[src/rtl/lsu_pkg.sv]
// Shared definitions for the load/store unit: funct3 codes, FSM states and
// the funct3 legality helper used when a request is accepted.
package lsu_pkg;

  localparam logic [2:0] F3_B  = 3'b000;
  localparam logic [2:0] F3_H  = 3'b001;
  localparam logic [2:0] F3_W  = 3'b010;
  localparam logic [2:0] F3_BU = 3'b100;
  localparam logic [2:0] F3_HU = 3'b101;

  typedef enum logic [2:0] {
    IDLE    = 3'd0,
    READ    = 3'd1,
    CAPTURE = 3'd2,
    WRITE   = 3'd3,
    RESP    = 3'd4
  } lsu_state_e;

  // Stores only come in B/H/W flavours; loads additionally have BU/HU.
  function automatic logic funct3_illegal(input logic is_store, input logic [2:0] f3);
    logic legal;
    legal = (f3 == F3_B) || (f3 == F3_H) || (f3 == F3_W);
    if (!is_store) begin
      legal = legal || (f3 == F3_BU) || (f3 == F3_HU);
    end
    return !legal;
  endfunction

endpackage

[src/rtl/lsu_align.sv]
// Lane logic for sub-word accesses: load extraction/extension, store merge
// into a previously read word, and the natural-alignment check.
module lsu_align
  import lsu_pkg::*;
(
  input  logic [2:0]  funct3,
  input  logic [1:0]  addr_lo,
  input  logic [31:0] rdata,
  input  logic [31:0] store_data,
  output logic [31:0] load_val,
  output logic [31:0] merged,
  output logic        misaligned
);

  logic [7:0]  sel_byte;
  logic [15:0] sel_half;

  // Pick the addressed lane of the read word and extend it to 32 bits.
  always_comb begin
    sel_byte = rdata[{addr_lo, 3'b000} +: 8];
    sel_half = addr_lo[1] ? rdata[31:16] : rdata[15:0];
    case (funct3)
      F3_B:    load_val = {{24{sel_byte[7]}}, sel_byte};
      F3_BU:   load_val = {24'h0, sel_byte};
      F3_H:    load_val = {{16{sel_half[15]}}, sel_half};
      F3_HU:   load_val = {16'h0, sel_half};
      F3_W:    load_val = rdata;
      default: load_val = 32'h0;
    endcase
  end

  // Halves need an even address, words a multiple of four.
  always_comb begin
    case (funct3)
      F3_H, F3_HU: misaligned = addr_lo[0];
      F3_W:        misaligned = (addr_lo != 2'b00);
      default:     misaligned = 1'b0;
    endcase
  end

  // Each byte lane either takes new store data or keeps what memory held.
  genvar gi;
  generate
    for (gi = 0; gi < 4; gi++) begin : g_lane
      logic       lane_hit;
      logic [7:0] lane_src;

      // Decide whether this lane is overwritten and from which store byte.
      always_comb begin
        lane_hit = 1'b0;
        lane_src = store_data[8*gi +: 8];
        case (funct3[1:0])
          2'b00: begin
            lane_hit = (addr_lo == 2'(gi));
            lane_src = store_data[7:0];
          end
          2'b01: begin
            lane_hit = (addr_lo[1] == 1'(gi / 2));
            lane_src = store_data[8*(gi % 2) +: 8];
          end
          default: lane_hit = 1'b1;
        endcase
      end

      assign merged[8*gi +: 8] = lane_hit ? lane_src : rdata[8*gi +: 8];
    end
  endgenerate

endmodule

[src/rtl/load_store_unit.sv]
// Load/store unit: turns RV32I byte/half/word requests into whole-word
// memory reads and writes, using read-modify-write for SB/SH.
module load_store_unit
  import lsu_pkg::*;
#(
  parameter int MEM_WORDS = 1024
) (
  input  logic        clk,
  input  logic        rst,
  input  logic        start,
  input  logic        is_store,
  input  logic [2:0]  funct3,
  input  logic [31:0] addr,
  input  logic [31:0] store_data,
  output logic        busy,
  output logic        done,
  output logic [31:0] load_data,
  output logic        err,
  output logic [31:0] mem_addr,
  output logic [31:0] mem_wdata,
  output logic        mem_wr_en,
  output logic        mem_rd_en,
  input  logic [31:0] mem_rdata
);

  localparam logic [32:0] ADDR_LIMIT = 33'(MEM_WORDS) << 2;

  lsu_state_e  state_q;
  logic [2:0]  funct3_q;
  logic        is_store_q;
  logic [1:0]  addr_lo_q;
  logic [31:0] store_data_q;
  logic        busy_q;
  logic        done_q;
  logic        err_q;
  logic [31:0] load_data_q;
  logic [31:0] mem_addr_q;
  logic [31:0] mem_wdata_q;

  logic [2:0]  al_funct3;
  logic [1:0]  al_addr_lo;
  logic [31:0] al_load;
  logic [31:0] al_merged;
  logic        al_misaligned;
  logic        req_bad;

  // In IDLE the aligner judges the incoming request; later it serves the latched one.
  always_comb begin
    if (state_q == IDLE) begin
      al_funct3  = funct3;
      al_addr_lo = addr[1:0];
    end else begin
      al_funct3  = funct3_q;
      al_addr_lo = addr_lo_q;
    end
  end

  lsu_align u_align (
    .funct3     (al_funct3),
    .addr_lo    (al_addr_lo),
    .rdata      (mem_rdata),
    .store_data (store_data_q),
    .load_val   (al_load),
    .merged     (al_merged),
    .misaligned (al_misaligned)
  );

  assign req_bad = funct3_illegal(is_store, funct3) | al_misaligned
                 | ({1'b0, addr} >= ADDR_LIMIT);

  // Request sequencer with all handshake and memory-side outputs registered.
  always_ff @(posedge clk) begin
    if (rst) begin
      state_q      <= IDLE;
      funct3_q     <= 3'b000;
      is_store_q   <= 1'b0;
      addr_lo_q    <= 2'b00;
      store_data_q <= 32'h0;
      busy_q       <= 1'b0;
      done_q       <= 1'b0;
      err_q        <= 1'b0;
      load_data_q  <= 32'h0;
      mem_addr_q   <= 32'h0;
      mem_wdata_q  <= 32'h0;
    end else begin
      case (state_q)
        IDLE: begin
          if (start) begin
            funct3_q     <= funct3;
            is_store_q   <= is_store;
            addr_lo_q    <= addr[1:0];
            store_data_q <= store_data;
            mem_addr_q   <= {2'b00, addr[31:2]};
            load_data_q  <= 32'h0;
            busy_q       <= 1'b1;
            if (req_bad) begin
              state_q <= RESP;
              done_q  <= 1'b1;
              err_q   <= 1'b1;
            end else if (is_store && (funct3 == F3_W)) begin
              mem_wdata_q <= store_data;
              state_q     <= WRITE;
            end else begin
              state_q <= READ;
            end
          end
        end
        READ: state_q <= CAPTURE;
        CAPTURE: begin
          if (is_store_q) begin
            mem_wdata_q <= al_merged;
            state_q     <= WRITE;
          end else begin
            load_data_q <= al_load;
            state_q     <= RESP;
            done_q      <= 1'b1;
          end
        end
        WRITE: begin
          state_q <= RESP;
          done_q  <= 1'b1;
        end
        RESP: begin
          state_q <= IDLE;
          busy_q  <= 1'b0;
          done_q  <= 1'b0;
          err_q   <= 1'b0;
        end
        default: state_q <= IDLE;
      endcase
    end
  end

  assign mem_rd_en = (state_q == READ);
  assign mem_wr_en = (state_q == WRITE);
  assign busy      = busy_q;
  assign done      = done_q;
  assign err       = err_q;
  assign load_data = load_data_q;
  assign mem_addr  = mem_addr_q;
  assign mem_wdata = mem_wdata_q;

endmodule

[config.mk]
export PLATFORM = ihp-sg13g2
export DESIGN_NAME = load_store_unit
export DESIGN_NICKNAME = d
export VERILOG_FILES = /design/src/rtl/lsu_pkg.sv /design/src/rtl/lsu_align.sv /design/src/rtl/load_store_unit.sv
export SDC_FILE = /design/constraint.sdc
export NUM_CORES = 1
export LEC_CHECK = 0
export ABC_AREA = 0
export BUFFER_PORTS_ARGS = -buffer_cell sg13g2_buf_4
export CAP_MARGIN = 20
export CORE_AREA = 20 20 262 265
export CTS_BUF_LIST = sg13g2_buf_4
export CTS_CLUSTER_SIZE = 6
export DETAILED_ROUTE_END_ITERATION = 8
export DIE_AREA = 0 0 282 285
export PLACE_DENSITY = 0.46
export SLEW_MARGIN = 20
export SYNTH_ARGS = -nofsm -noshare
export SYNTH_HDL_FRONTEND = slang
export SYNTH_SLANG_ARGS = --single-unit
[constraint.sdc]
create_clock -name clk -period 3.5 [get_ports clk]
set_input_delay 0 -clock clk [delete_from_list [all_inputs] [get_ports clk]]
set_output_delay 0 -clock clk [all_outputs]
set_load 0.03 [all_outputs]
[ihp-sg13g2_excerpts/config.mk]
# Some lines of ihp-sg13g2/config.mk
# The design's config.mk overrides what is set with ?=.
export DONT_USE_CELLS += \
sg13g2_lgcp_1 \
sg13g2_sighold \
sg13g2_slgcp_1 \
sg13g2_dfrbp_2
export MIN_ROUTING_LAYER    ?= Metal2
export MAX_ROUTING_LAYER    ?= Metal5
[ihp-sg13g2_excerpts/tech.lef]
# Some lines of ihp-sg13g2/lef/sg13g2_tech.lef
LAYER Metal2
  TYPE ROUTING ;
  DIRECTION VERTICAL ;
  PITCH 0.48 ;
  WIDTH 0.20 ;
END Metal2
LAYER Metal3
  TYPE ROUTING ;
  DIRECTION HORIZONTAL ;
  PITCH 0.42 ;
  WIDTH 0.20 ;
END Metal3
LAYER Metal4
  TYPE ROUTING ;
  DIRECTION VERTICAL ;
  PITCH 0.48 ;
  WIDTH 0.20 ;
END Metal4
LAYER Metal5
  TYPE ROUTING ;
  DIRECTION HORIZONTAL ;
  PITCH 0.42 ;
  WIDTH 0.20 ;
END Metal5
# Some lines of ihp-sg13g2/lef/sg13g2_stdcell.lef
SITE CoreSite
  CLASS CORE ;
  SIZE 0.48 BY 3.78 ;
END CoreSite
[ihp-sg13g2_excerpts/setRC.tcl]
# Some lines of ihp-sg13g2/setRC.tcl
# Resistance in kohm and capacitance in pF, per um of wire. Final timing uses extracted values instead.
set_layer_rc -layer Metal2 -resistance 2.53519E-03 -capacitance 1.69121E-04
set_layer_rc -layer Metal3 -resistance 1.54329E-03 -capacitance 1.82832E-04
set_layer_rc -layer Metal4 -resistance 6.31424E-04 -capacitance 1.66454E-04
set_layer_rc -layer Metal5 -resistance 6.84051E-04 -capacitance 8.57431E-05
set_wire_rc -signal -resistance 2.07259E-03 -capacitance 1.73072E-04
set_wire_rc -clock -resistance 2.48603E-03 -capacitance 1.44812E-04
[ihp-sg13g2_excerpts/cells.lib]
/* Parts of the Liberty data used for synthesis and timing (excerpt, values as in the source). It
   holds, for a selection of cell families, the type with the most instances after synthesis (run
   1). Some cells of the worst setup path after synthesis (run 1) are included. Some of that path's
   arcs have their delay table, with only the index points near the path's slews and loads. Where
   several tables fit an arc's edges, the slowest sets its delay; tables that set no delay on this
   path are left out. Further tables are examples, with their first few index points only.
   Everything else is left out. */
/* ihp-sg13g2/lib/sg13g2_stdcell_typ_1p20V_25C.lib */
library (sg13g2_stdcell_typ_1p20V_25C) {
  delay_model : table_lookup;
  capacitive_load_unit (1,pf);
  leakage_power_unit : "1pW";
  time_unit : "1ns";
  voltage_unit : "1V";
  nom_temperature : 25;
  nom_voltage : 1.2;
  operating_conditions (sg13g2_stdcell_typ_1p20V_25C) {
    process : 1;
    temperature : 25;
    voltage : 1.2;
  }
  lu_table_template (TIMING_DELAY_7x7ds1) {
    variable_1 : input_net_transition;
    variable_2 : total_output_net_capacitance;
  }
  power_lut_template (passive_POWER_7x1ds1) {
    variable_1 : input_transition_time;
  }
  cell (sg13g2_a21oi_1) {
    area : 9.072;
    cell_leakage_power : 114.477;
    pin (Y) {
      direction : "output";
      function : "!((A1*A2)+B1)";
      max_capacitance : 0.3;
    }
    pin (A1) {
      direction : "input";
      capacitance : 0.00301392;
      rise_capacitance : 0.00298592;
      fall_capacitance : 0.00304192;
    }
    pin (A2) {
      direction : "input";
      capacitance : 0.00304949;
      rise_capacitance : 0.00309582;
      fall_capacitance : 0.00300316;
    }
    pin (B1) {
      direction : "input";
      capacitance : 0.00287829;
      rise_capacitance : 0.0029488;
      fall_capacitance : 0.00280779;
    }
  }
  cell (sg13g2_buf_1) {
    area : 7.2576;
    cell_leakage_power : 110.317;
    pin (X) {
      direction : "output";
      function : "A";
      max_capacitance : 0.3;
    }
    pin (A) {
      direction : "input";
      capacitance : 0.00226339;
      rise_capacitance : 0.00229273;
      fall_capacitance : 0.00223405;
    }
  }
  cell (sg13g2_buf_2) {
    area : 9.072;
    pin (X) {
      direction : "output";
      function : "A";
      max_capacitance : 0.6;
      timing () {
        related_pin : "A";
        timing_sense : positive_unate;
        timing_type : combinational;
        cell_fall (TIMING_DELAY_7x7ds1) {
          index_1 ("0.0186, 0.0966");
          index_2 ("0.001, 0.0468, 0.078");
          values ( \
            "0.0610477, 0.122568, 0.157706", \
            "0.0973287, 0.160149, 0.195372" \
          );
        }
      }
    }
    pin (A) {
      direction : "input";
      capacitance : 0.00261926;
      rise_capacitance : 0.002663;
      fall_capacitance : 0.00257552;
    }
  }
  cell (sg13g2_buf_4) {
    area : 14.5152;
    pin (X) {
      direction : "output";
      function : "A";
      max_capacitance : 1.2;
      timing () {
        related_pin : "A";
        timing_sense : positive_unate;
        timing_type : combinational;
        cell_rise (TIMING_DELAY_7x7ds1) {
          index_1 ("0.0186, 0.0966, 0.174");
          index_2 ("0.001, 0.0936");
          values ( \
            "0.0708627, 0.146472", \
            "0.112562, 0.189354", \
            "0.142069, 0.221334" \
          );
        }
      }
    }
    pin (A) {
      direction : "input";
      capacitance : 0.00370215;
      rise_capacitance : 0.0038592;
      fall_capacitance : 0.00354511;
    }
  }
  cell (sg13g2_dfrbpq_1) {
    area : 48.9888;
    cell_leakage_power : 510.516;
    pin (Q) {
      direction : "output";
      function : "IQ";
      max_capacitance : 0.3;
      timing () {
        related_pin : "CLK";
        timing_sense : non_unate;
        timing_type : rising_edge;
        cell_fall (TIMING_DELAY_7x7ds1) {
          index_1 ("0.0186, 0.0966, 0.174");
          index_2 ("0.001, 0.0234, 0.039");
          values ( \
            "0.154285, 0.209118, 0.243731", \
            "0.191894, 0.246853, 0.281603", \
            "0.217177, 0.272107, 0.306819" \
          );
        }
      }
    }
    pin (CLK) {
      direction : "input";
      capacitance : 0.00276968;
      rise_capacitance : 0.00296935;
      fall_capacitance : 0.00253673;
      internal_power () {
        rise_power (passive_POWER_7x1ds1) {
          index_1 ("0.0186, 0.0966");
          values ( \
            "0.0110468, 0.0106605" \
          );
        }
      }
    }
    pin (D) {
      direction : "input";
      capacitance : 0.00141962;
      rise_capacitance : 0.00140953;
      fall_capacitance : 0.00142972;
    }
    pin (RESET_B) {
      direction : "input";
      capacitance : 0.00508666;
      rise_capacitance : 0.00509659;
      fall_capacitance : 0.00507838;
    }
    ff (IQ,IQN) {
      clear : "RESET_B'";
      clocked_on : "CLK";
      next_state : "D";
    }
  }
  cell (sg13g2_mux2_1) {
    area : 18.144;
    pin (X) {
      direction : "output";
      function : "(!S*A0)+(S*A1)";
      max_capacitance : 0.3;
      timing () {
        related_pin : "S";
        timing_sense : negative_unate;
        timing_type : combinational;
        when : "(A0 * !A1)";
        cell_fall (TIMING_DELAY_7x7ds1) {
          index_1 ("0.0186, 0.0966, 0.174, 0.3294, 0.6408");
          index_2 ("0.001, 0.0234");
          values ( \
            "0.138607, 0.204684", \
            "0.171992, 0.237997", \
            "0.193266, 0.259153", \
            "0.223782, 0.289763", \
            "0.268417, 0.334422" \
          );
        }
      }
    }
    pin (A0) {
      direction : "input";
      capacitance : 0.00278055;
      rise_capacitance : 0.00282301;
      fall_capacitance : 0.00273808;
    }
    pin (A1) {
      direction : "input";
      capacitance : 0.00288461;
      rise_capacitance : 0.0029269;
      fall_capacitance : 0.00284232;
    }
    pin (S) {
      direction : "input";
      capacitance : 0.00505031;
      rise_capacitance : 0.00509659;
      fall_capacitance : 0.00500403;
    }
  }
  cell (sg13g2_nand2_1) {
    area : 7.2576;
    cell_leakage_power : 81.2456;
    pin (Y) {
      direction : "output";
      function : "!(A*B)";
      max_capacitance : 0.3;
    }
    pin (A) {
      direction : "input";
      capacitance : 0.00288593;
      rise_capacitance : 0.00292764;
      fall_capacitance : 0.00284422;
    }
    pin (B) {
      direction : "input";
      capacitance : 0.00297812;
      rise_capacitance : 0.00309603;
      fall_capacitance : 0.0028602;
    }
  }
  cell (sg13g2_nor3_2) {
    area : 16.3296;
    pin (Y) {
      direction : "output";
      function : "!(A+B+C)";
      max_capacitance : 0.6;
      timing () {
        related_pin : "B";
        timing_sense : negative_unate;
        timing_type : combinational;
        cell_rise (TIMING_DELAY_7x7ds1) {
          index_1 ("0.0186, 0.0966");
          index_2 ("0.001, 0.0468");
          values ( \
            "0.0646975, 0.269395", \
            "0.0892436, 0.298488" \
          );
        }
      }
    }
    pin (A) {
      direction : "input";
      capacitance : 0.00575969;
      rise_capacitance : 0.00569391;
      fall_capacitance : 0.00582547;
    }
    pin (B) {
      direction : "input";
      capacitance : 0.0057518;
      rise_capacitance : 0.00575015;
      fall_capacitance : 0.00575344;
    }
    pin (C) {
      direction : "input";
      capacitance : 0.00557185;
      rise_capacitance : 0.00574315;
      fall_capacitance : 0.00540054;
    }
  }
  cell (sg13g2_o21ai_1) {
    area : 9.072;
    cell_leakage_power : 126.64;
    pin (Y) {
      direction : "output";
      function : "!((A1+A2)*B1)";
      max_capacitance : 0.3;
      timing () {
        related_pin : "A2";
        timing_sense : negative_unate;
        timing_type : combinational;
        cell_fall (TIMING_DELAY_7x7ds1) {
          index_1 ("0.0186, 0.0966");
          index_2 ("0.001, 0.0234, 0.039");
          values ( \
            "0.0393224, 0.133673, 0.19786", \
            "0.0625656, 0.168741, 0.233757" \
          );
        }
      }
    }
    pin (A1) {
      direction : "input";
      capacitance : 0.00337155;
      rise_capacitance : 0.00346418;
      fall_capacitance : 0.00327892;
    }
    pin (A2) {
      direction : "input";
      capacitance : 0.0033406;
      rise_capacitance : 0.00352754;
      fall_capacitance : 0.00315366;
    }
    pin (B1) {
      direction : "input";
      capacitance : 0.00320963;
      rise_capacitance : 0.00329962;
      fall_capacitance : 0.00311964;
    }
  }
}
# --- Cells and area after synthesis (run 1), for the excerpt's cell types ---
synth_cells_by_type:
  columns: ["lib_cell", "count", "total_area_um2"]
  rows:
  - ["nand2_1", 182, 1320.9]
  - ["dfrbpq_1", 138, 6760.5]
  - ["a21oi_1", 104, 943.5]
  - ["o21ai_1", 60, 544.3]
  - ["buf_1", 55, 399.2]
  - ["mux2_1", 40, 725.8]
  - ["buf_2", 18, 163.3]
  - ["buf_4", 7, 101.6]
  - ["nor3_2", 4, 65.3]
  - ["other types (26)", 319, 3427.9]
  - ["total", 927, 14452.1]

# --- Worst setup path after synthesis (run 1), arc by arc ---
# No wires, ideal clock.
synth_launch:
  kind: "register -> register"
  launch_clock_arrival_ns: 0.0000
synth_path_arcs:
  columns: ["lib_cell", "arc", "edge_in_out", "input_transition_ns", "load_pF", "cell_delay_ns"]
  rows:
  - ["dfrbpq_1", "CLK -> Q", "rise -> fall", 0.0000, 0.0109, 0.1696]
  - ["buf_8", "A -> X", "fall -> fall", 0.0429, 0.0306, 0.0851]
  - ["nor3_2", "B -> Y", "fall -> rise", 0.0278, 0.0278, 0.1876]
  - ["mux2_1", "S -> X", "rise -> fall", 0.2067, 0.0026, 0.2043]
  - ["buf_2", "A -> X", "fall -> fall", 0.0348, 0.0281, 0.1051]
  - ["nor3_1", "A -> Y", "fall -> rise", 0.0552, 0.0039, 0.1142]
  - ["buf_4", "A -> X", "rise -> rise", 0.0910, 0.0408, 0.1425]
  - ["mux2_1", "S -> X", "rise -> fall", 0.0589, 0.0032, 0.1622]
  - ["o21ai_1", "A2 -> Y", "fall -> rise", 0.0363, 0.0035, 0.0831]
  - ["o21ai_1", "A2 -> Y", "rise -> fall", 0.0784, 0.0014, 0.0591]
synth_capture:
  arrival_time_ns: 1.3129
  t_required_ns: 3.3784
  setup_slack_ns: 2.0655

==> metrics.md, run 1 <==
| Metric | Value |
|---|---|
| # nets final | 1531 |
| Number of remaining DRC errors | 0 |
| Metal2 Routed Length | 23500 microns |
| Register area share after synthesis | 0.468 |
| Vias in the first global route | 8893 |
| Sum of negative setup slack | 0 ns |
| Clock Pin Slew Worst Setup and Hold Paths | 0.05 ns |
| Launching point of the worst reg2reg path | state_q[1] |
| Max-slew headroom | 0.672 |
| Worst path required time | 3.79 ns |
| HPWL after DPL | 38200 microns |
| Startpoint types | flip-flop |
| Gr usage total | 0.0779 |
| Largest family of logic cells by synthesized area | simple AND/OR/NAND/NOR gates |
| Fmax achieved | 0.387 GHz |
| Initial Util | 0.247 |
| Yosys warning count | 1 |
| Failing checks | fanout limit |
| Hold Path Stages | 5 |
| IO Pins | 204 |
| Final Hold Viols | 0 |
| Hold path startpoint | addr[20] |
| Final setup viols | 0 |
| Final period util | 0.738 |
| Worst Path Arrival | 2.87 ns |
| Complex-gate fraction of the synthesized area | 0.193 |
| H-Tree Depth | 5 |
| Worst-skew pair later-pin latency | 0.40 ns |
| Synth Instances | 927 |
| Clock Sinks | 138 |
| Share of layout cells above drive strength 1 | 0.182 |
| Ys flop type | dfrbpq_1 |
| Die Area | 80400 sq um |
| Top sig layer | Metal4 |
| Max-cap violations | 0 |
| PwrDens | 301 nW/um^2 |
| Number of DRC markers in iteration 0 | 365 |
| Peak supply drop | 11.7 mV |
| Mux share of post-synthesis cell area | 0.0530 |
| Psw | 2.02 mW |
| Core area | 58400 sq um |
| Std-Cell Rows | 64 |
| XOR/XNOR share of the synthesized area | 0 |
| Ant diodes | 0 |
| Commonest cells post-synth | nand2_1, dfrbpq_1, a21oi_1 |
| Leak | 2480 nW |
| Status | finished with violations |
| Drt wl/cell | 33.1 microns |
| Num CTS Buffers | 49 |
| Die Ht | 285 microns |
| Antenna Nets Post-Route | 0 |
| Hold WC Path Type | in2reg |
| Ranking of synthesized cells by area | dfrbpq_1, nand2_1, a21oi_1 |
| Mean post-synth cell area | 15.6 sq um |
| Clock power frac | 0.161 |
| Post-synthesis simple-gate area fraction | 0.209 |
| Via count | 8255 |
| Layout area overhead | 42.7% |
| Switching Share | 0.326 |
| GRT Residual Overflow | 0 |
| Global-route wire length before repair | 69800 microns |
| IO Port Bufs | 201 |
| Metal4 wire length | 780 microns |
| Reg2Reg Depth | 11 |
| Antenna violations before repair | 0 |
| Worst-Margin Slew | 0.822 ns |
| Internal | 4.18 mW |
| Clock Path Buffers | 3 |
| Core Util, Final | 0.353 |
| Synth cell types | 35 |
| Crit Reg-Reg Endpoint | load_data[2] |
| Well Taps | 0 |
| Drt via density | 5.75 |
| Hold endpoint | mem_wdata[20] |
| WL final | 47600 microns |
| Root Driver | buf_4 |
| R2R Setup Slk | 0.92 ns |
| Flop pwr share | 0.463 |
| Comb power frac | 0.376 |
| Drt pass-1 iters | 4 |
| Critical path class | reg2reg |
| GP Congestion | 0.569 |
| Post-layout min period | 2.58 ns |
| Register bit total from synthesis | 138 |
| WL Metal3 | 23300 microns |
| Clk_skew | 0.0144 ns |
| CTS tree | built |
| CP Max Fanout | 8 |
| Unrepaired setup endpoints after global routing | no |
| Mapped cell area | 14500 sq um |
| Die span in x | 282 microns |
| Max Slew Vio Count | 0 |
| Post-synthesis cell type with the largest combined area | dfrbpq_1 |
| Post-CTS sizing | 0 |
| Top-count cell post-synth | nand2_1 |
| Largest net degree at the start of global routing | 17 |
| Synth top area share | 0.468 |
| Max-fanout violation count | 1 |
| Crit. End Element | flip-flop |
worst max-delay path by stage:
stage / from / end / slack [ns]
final: state_q[1] / load_data[2] / 0.92
after global routing: state_q[1] / load_data[1] / 0.71
after CTS: state_q[1] / load_data[5] / 1.0
after detailed placement: state_q[1] / mem_addr[28] / 1.33
after global placement: state_q[1] / mem_addr[28] / 1.37
after floorplan: state_q[1] / mem_wdata[7] / 2.07
critical path, cell delays in order, from the launching register on:
cell,delay [ns]
dfrbpq_1,0.23
buf_1,0.14
nor3_2,0.20
buf_1,0.20
buf_1,0.18
buf_1,0.20
nor2_1,0.09
nor2_1,0.36
nor2_1,0.28
a22oi_1,0.14
o21ai_1,0.07
dlygate4sd3_1,0.39
per-stage QoR:
step                instances  hold WS (ns)  worst slack [ns]  instance area, sq um  power, mW
CTS                      1436        0.0889             0.996                 20600       6.25
finish                   1436        0.0909             0.916                 20600       6.21
global route             1436        0.0967             0.709                 20600       6.56
floorplan                1065         0.106              2.07                 15500       4.43
global placement         1268         0.160              1.37                 18100       5.16
detailed placement       1268         0.166              1.33                 18100       5.16
metal layers:
metal   global-route usage  vias to the layer above
Metal4                   0                        0
Metal1                   -                     4250
Metal2               0.181                     3853
Metal5                   0                        -
Metal3               0.135                      152
layout make-up:
cell class | instances | area, sq um
fill | 3809 | 37800
inverter | 25 | 136
tie | 140 | 1020
clock inverter | 10 | 54.4
timing repair buffer | 403 | 5370
sequential | 138 | 6760
clock buffer | 49 | 711
multi-input combinational | 671 | 6580
power by group through the flow:
| stage | combinational, mW | clock [mW] | sequential (mW) |
|---|---|---|---|
| global placement | 2.26 | 0 | 2.91 |
| finish | 2.33 | 1.00 | 2.87 |
| floorplan | 1.36 | 0 | 3.07 |
| CTS | 2.35 | 1.02 | 2.88 |
| global route | 2.55 | 1.10 | 2.91 |
| detailed placement | 2.26 | 0 | 2.91 |
registers in the layout, summed over array words and instances, names as in the netlist:
register      flops
mem_addr         30
done              1
busy              1
err               1
addr_lo_q         2
store_data_q     32
funct3_q          3
mem_wdata        32
state_q           3
is_store_q        1
load_data        32
cell families after synthesis:
family,count (synthesis)
compound gates,264
buf+inv,116
flops,138
mux,42
other cells,2
simple gates,365
layout by cell type (no fill, tap or decap), types with 17 or more instances in the layout:
cell	Yosys	final
nand2_1	182	182
nor4_1	17	17
a221oi_1	50	50
buf_1	55	93
a22oi_1	36	36
nand3_1	18	18
nor2_1	42	42
a21oi_1	104	104
inv_1	25	35
mux2_1	40	40
buf_4	7	250
dfrbpq_1	138	138
nor2b_1	33	33
dlygate4sd3_1	0	109
o21ai_1	60	60
tiehi	1	138
and2_1	18	18
what timing repair did:
action	in CTS	in global routing
endpoints found under the hold margin	133	0
setup buffers	0	0
hold buffers	109	0
(Power assumes the default switching activity.)
==> run 2, diff against run 1 <==
==> constraint.sdc (replaced) <==
create_clock -name clk -period 2.48 [get_ports clk]
set_input_delay 0 -clock clk [delete_from_list [all_inputs] [get_ports clk]]
set_output_delay 0 -clock clk [all_outputs]
set_load 0.03 [all_outputs]
==> run 2 against run 1 <==
Sequential cell count unchanged; via count is 0.69% lower; worst hold slack improved by 0.067 ns; the run still ends with fanout limit unresolved; largest cell class unchanged; clock skew is 0.0026 ns higher; global-route usage shrank 0.17 points; core utilization up 0.36 points; highest routed layer is now Metal5; total power is 41% higher; wire length down 2.8%; cell count increased by 1.0%.
==> metrics.md, run 2 (synthesized netlist as in run 1, its figures left out) <==
| Metric | Value |
|---|---|
| Max-fanout violation count | 1 |
| CP Max Fanout | 8 |
| Most common cell after layout, fill and taps aside | buf_4 |
| Metal4 wire length | 1040 microns |
| Startpoint types | flip-flop |
| Postcts setup bufs | 0 |
| Root Driver | buf_4 |
| Final period util | 0.879 |
| IO Port Bufs | 201 |
| CTS tree | built |
| Post-layout min period | 2.18 ns |
| Failing checks | fanout limit |
| Pwr Total | 8.73 mW |
| Dpl cells | 1272 |
| Final hold slack | 0.158 ns |
| Status | finished with violations |
| Hold endpoint | mem_addr[1] |
| Crit Reg-Reg Endpoint | load_data[4] |
| Switching Share | 0.319 |
| Clock Pin Slew Worst Setup and Hold Paths | 0.04 ns |
| GP Congestion | 0.570 |
| CP most frequent cell | nor2_1 |
| Worst-skew pair later-pin latency | 0.40 ns |
| H-Tree Depth | 5 |
| PwrDens | 419 nW/um^2 |
| Unrepaired setup endpoints after global routing | no |
| Crit. End Element | flip-flop |
| Layout area overhead | 44.2% |
| Clock Sinks | 138 |
| Via count | 8198 |
| Largest net degree at the start of global routing | 17 |
| Clock Path Buffers | 3 |
| Worst path required time | 2.76 ns |
| Final setup viols | 0 |
| HPWL after DPL | 37700 microns |
| Sum of negative setup slack | 0 ns |
| R2R Setup Slk | 0.30 ns |
| Clock power frac | 0.156 |
| Core Util, Final | 0.357 |
| Well Taps | 0 |
| Critical path class | reg2reg |
| Most frequent cells in the layout | buf_4, nand2_1, dfrbpq_1, tiehi, dlygate4sd3_1 |
| Max-slew headroom | 0.813 |
| Slowest cell on the critical path | dlygate4sd3_1 |
| Worst Path Arrival | 2.46 ns |
| Drt via density | 5.65 |
| Number of DRC markers in iteration 0 | 470 |
| Internal | 5.94 mW |
| Reg2Reg Depth | 9 |
| Buffers and inverters on the worst path | 3 |
| DP Area | 18100 sq um |
| Ant diodes | 0 |
| Gr usage total | 0.0762 |
| Comb power frac | 0.381 |
| Antenna violations before repair | 0 |
| Fmax achieved | 0.459 GHz |
| Number of remaining DRC errors | 0 |
| Num CTS Buffers | 49 |
| WL Metal3 | 22900 microns |
| Hold WC Path Type | in2reg |
| Clk_skew | 0.0170 ns |
| Worst path top cell family by delay | simple AND/OR/NAND/NOR gates |
| Core area | 58400 sq um |
| Die Area | 80400 sq um |
| Antenna Nets Post-Route | 0 |
| Delay of the slowest cell on the worst path | 0.39 ns |
| Peak supply drop | 11.7 mV |
| Die Ht | 285 microns |
| Drt wl/cell | 31.9 microns |
| Hold Path Stages | 4 |
| Flop pwr share | 0.463 |
| Initial Util | 0.247 |
| Crit-path cells | nor3_2 -> buf_1 -> buf_1 -> nor2_1 -> nor2_1 -> nor2_1 -> a22oi_1 -> o21ai_1 -> dlygate4sd3_1 |
| Share of layout cells above drive strength 1 | 0.181 |
| Pre-CTS setup slack | 0.607 ns |
| IO Pins | 204 |
| Die span in x | 282 microns |
| WL final | 46300 microns |
| Std-Cell Rows | 64 |
| # nets final | 1546 |
| Leak | 2470 nW |
| Metal2 Routed Length | 22300 microns |
| Hold path startpoint | addr[3] |
| Final setup margin | 0.299 ns |
| Global-route wire length before repair | 68100 microns |
| Psw | 2.78 mW |
| Final Hold Viols | 0 |
| Finished Cell Area | 20800 sq um |
| Drt pass-1 iters | 5 |
| Max Slew Vio Count | 0 |
| Worst-Margin Slew | 0.469 ns |
| Launching point of the worst reg2reg path | state_q[0] |
| Vias in the first global route | 8836 |
| GRT Residual Overflow | 0 |
| Max-cap violations | 0 |
| Post-Layout Cell Count | 1451 |
-- run 2: cell types whose count changed in the layout (fill, tap and decap cells not counted), sizes merged --
| cell | change |
|---|---|
| buf | +4 |
| dlygate4sd3 | +11 |
-- run 2: worst max path at each step --
stage               startpoint             to  slack [ns]  cells past startpoint
global route        state_q[0]   load_data[6]        0.13                      9
global placement    state_q[0]   mem_wdata[9]        0.65                      7
floorplan           state_q[1]   mem_wdata[7]        1.05                      9
detailed placement  state_q[0]  load_data[29]        0.61                      8
finish              state_q[0]   load_data[4]        0.30                      9
CTS                 state_q[0]   load_data[5]        0.31                      9
-- run 2: per-layer routing --
metal	track usage	share of wire
Metal5	0	0.00011
Metal4	0.000271	0.022
Metal3	0.134	0.50
Metal2	0.174	0.48
-- run 2: power groups by stage --
stage | Sequential (mW) | Clock, mW | Combinational (mW)
after floorplan | 4.34 | 0 | 1.91
after global placement | 4.09 | 0 | 3.19
after detailed placement | 4.09 | 0 | 3.19
after CTS | 4.06 | 1.40 | 3.36
after global routing | 4.10 | 1.51 | 3.62
final | 4.04 | 1.37 | 3.33
-- run 2: worst register-to-register path, delay by kind of cell (launching register included) --
family / cells / stage delay, ns
AO/OA/AOI/OAI: 2 / 0.21
buffers and inverters: 3 / 0.74
flip-flops: 1 / 0.23
AND/OR/NAND/NOR: 4 / 0.89
-- run 2: timing repair --
| action | in CTS | in global routing |
|---|---|---|
| hold buffers | 120 | 0 |
| resized for setup | 0 | 0 |
| hold endpoints to repair | 133 | 0 |
-- run 2: cell type report --
type	count	area, sq um
Timing Repair Buffer	418	5580
Sequential cell	138	6760
Clock inverter	10	54.4
Clock buffer	49	711
Fill cell	3839	37600
Tie cell	140	1020
Multi-Input combinational cell	671	6580
Inverter	25	136
==> run 3, diff against run 2 <==
--- a/config.mk
+++ b/config.mk
@@ -10,11 +10,10 @@
 export CAP_MARGIN = 20
 export CORE_AREA = 20 20 262 265
 export CTS_BUF_LIST = sg13g2_buf_4
-export CTS_CLUSTER_SIZE = 6
+export CTS_CLUSTER_SIZE = 5
 export DETAILED_ROUTE_END_ITERATION = 8
 export DIE_AREA = 0 0 282 285
 export PLACE_DENSITY = 0.46
-export SLEW_MARGIN = 20
 export SYNTH_ARGS = -nofsm -noshare
 export SYNTH_HDL_FRONTEND = slang
 export SYNTH_SLANG_ARGS = --single-unit
==> constraint.sdc (replaced) <==
create_clock -name clk -period 2.4 [get_ports clk]
set_input_delay 0 -clock clk [delete_from_list [all_inputs] [get_ports clk]]
set_output_delay 0 -clock clk [all_outputs]
set_load 0.03 [all_outputs]
==> run 3 against run 2 <==
Critical path type unchanged; largest cell class unchanged; the flow still finishes with violations (fanout limit); global-route usage up 0.092 points; die area unchanged; non-clock buffer count up 7; largest power group unchanged; register-to-register slack worse by 0.11 ns; via count up 1.0%.
==> metrics.md, run 3 (synthesized netlist as in run 1, its figures left out) <==
| Metric | Value |
|---|---|
| Gr usage total | 0.0771 |
| Die Area | 80400 sq um |
| Via count | 8283 |
| Unrepaired setup endpoints after global routing | no |
| FILL cells | 3837 |
| Hold Path Stages | 4 |
| GP Congestion | 0.568 |
| Fmax achieved | 0.453 GHz |
| Post-layout min period | 2.21 ns |
| Status | finished with violations |
| WL Metal3 | 23300 microns |
| Drt wl/cell | 32.3 microns |
| # hold bufs at CTS | 125 |
| Initial Util | 0.247 |
| Std-Cell Rows | 64 |
| Reg2Reg Depth | 9 |
| GRT Residual Overflow | 0 |
| Critical path class | reg2reg |
| PwrDens | 434 nW/um^2 |
| CP Max Fanout | 8 |
| CTS tree | built |
| Vias in the first global route | 8848 |
| Switching Share | 0.321 |
| # nets final | 1553 |
| Drt via density | 5.68 |
| Antenna violations before repair | 0 |
| Slowest cell on the critical path | dlygate4sd3_1 |
| Sum of negative setup slack | 0 ns |
| Well Taps | 0 |
| Psw | 2.92 mW |
| Crit-path cells | buf_1 -> or3_1 -> buf_1 -> nor2_1 -> nor2_1 -> nor2_1 -> a22oi_1 -> o21ai_1 -> dlygate4sd3_1 |
| Comb power frac | 0.383 |
| Worst Setup SP | state_q[1] |
| Peak supply drop | 5.53 mV |
| Max Slew Vio Count | 0 |
| H-Tree Depth | 5 |
| Buffers and inverters on the worst path | 3 |
| Final period util | 0.920 |
| Levels on crit path | 9 |
| Num CTS Buffers | 49 |
| Core area | 58400 sq um |
| Crit Reg-Reg Endpoint | load_data[3] |
| Clock Sinks | 138 |
| Most frequent cells in the layout | buf_4, nand2_1, dfrbpq_1, tiehi, dlygate4sd3_1 |
| Final Hold Viols | 0 |
| Die Ht | 285 microns |
| WL final | 47100 microns |
| Internal | 6.17 mW |
| R2R Setup Slk | 0.19 ns |
| Share of layout cells above drive strength 1 | 0.182 |
| Top sig layer | Metal5 |
| Global-route wire length before repair | 68600 microns |
| Root Driver | buf_4 |
| Drt pass-1 iters | 4 |
| Clock Path Buffers | 3 |
| Worst Setup EP | load_data[3] |
| CP most frequent cell | nor2_1 |
| Crit. End Element | flip-flop |
| Clock power frac | 0.157 |
| Worst path top cell family by delay | simple AND/OR/NAND/NOR gates |
| Metal4 wire length | 1080 microns |
| Worst path required time | 2.67 ns |
| Max-fanout violation count | 1 |
| IO Port Bufs | 201 |
| Number of remaining DRC errors | 0 |
| Hold WC Path Type | in2reg |
| Max-slew headroom | 0.780 |
| Clock Pin Slew Worst Setup and Hold Paths | 0.04 ns |
| Most common cell after layout, fill and taps aside | buf_4 |
| Post-CTS sizing | 0 |
| Ant diodes | 0 |
| Launching point of the worst reg2reg path | state_q[1] |
| Number of DRC markers in iteration 0 | 415 |
| Startpoint types | flip-flop |
| Postcts setup bufs | 0 |
| Max-cap violations | 0 |
| Core Util, Final | 0.359 |
| Antenna Nets Post-Route | 0 |
| Metal2 Routed Length | 22800 microns |
| Failing checks | fanout limit |
| Worst-skew pair later-pin latency | 0.41 ns |
| Largest net degree at the start of global routing | 17 |
| IO Pins | 204 |
| Final setup viols | 0 |
| Die span in x | 282 microns |
| Layout area overhead | 44.9% |
| Worst Path Arrival | 2.48 ns |
| Delay of the slowest cell on the worst path | 0.40 ns |
| Flop pwr share | 0.460 |
| HPWL after DPL | 38100 microns |
| Clk_skew | 0.0188 ns |
| Leak | 2460 nW |
| Worst-Margin Slew | 0.550 ns |
==> run 3: cell count changes in the layout (fill, tap and decap cells not counted), sizes merged <==
| cell | before | now |
|---|---|---|
| dlygate4sd3 | 120 | 125 |
| buf | 347 | 349 |
==> run 3: per-stage QoR <==
stage / hold slack (ns) / std cells / power, mW / setup WS [ns] / area (sq um)
finish: 0.155 / 1458 / 9.09 / 0.191 / 20900
global placement: 0.174 / 1274 / 7.54 / 0.543 / 18100
CTS: 0.121 / 1458 / 9.14 / 0.233 / 20900
global route: 0.103 / 1458 / 9.59 / 0.0225 / 20900
floorplan: 0.106 / 1065 / 6.46 / 0.966 / 15500
detailed placement: 0.179 / 1274 / 7.54 / 0.486 / 18100
==> run 3: how the worst min path moves through the flow <==
| stage | end | from | slack, ns |
|---|---|---|---|
| detailed placement | mem_addr[7] | addr[9] | 0.18 |
| CTS | mem_addr[1] | addr[3] | 0.12 |
| global route | mem_addr[1] | addr[3] | 0.10 |
| floorplan | funct3_q[2] | funct3[2] | 0.11 |
| finish | mem_addr[2] | addr[4] | 0.15 |
| global placement | mem_addr[7] | addr[9] | 0.17 |
==> run 3: layer usage <==
metal   track usage  vias up
Metal4     0.000487        4
Metal5            0        -
Metal1            -     4283
Metal2        0.176     3838
Metal3        0.136      158
==> run 3: power groups by stage <==
stage	clock, mW	combinational [mW]	sequential [mW]
global route	1.57	3.79	4.23
global placement	0	3.32	4.22
detailed placement	0	3.31	4.22
CTS	1.45	3.51	4.19
floorplan	0	1.98	4.48
finish	1.42	3.49	4.18
==> run 3: final cells by class <==
| class | count | area [sq um] | share of cell area |
|---|---|---|---|
| sequential | 138 | 6760 | 0.323 |
| multi-input combinational | 671 | 6580 | 0.314 |
| timing repair buffer | 425 | 5690 | 0.272 |
| tie | 140 | 1020 | 0.0485 |
| clock buffer | 49 | 711 | 0.0340 |
| inverter | 25 | 136 | 0.00650 |
| clock inverter | 10 | 54.4 | 0.00260 |
==> run 3: worst register-to-register path, stage by stage, from the launching register on <==
cell,delay [ns]
dfrbpq_1,0.24
buf_1,0.16
or3_1,0.18
buf_1,0.19
nor2_1,0.09
nor2_1,0.35
nor2_1,0.27
a22oi_1,0.14
o21ai_1,0.07
dlygate4sd3_1,0.40
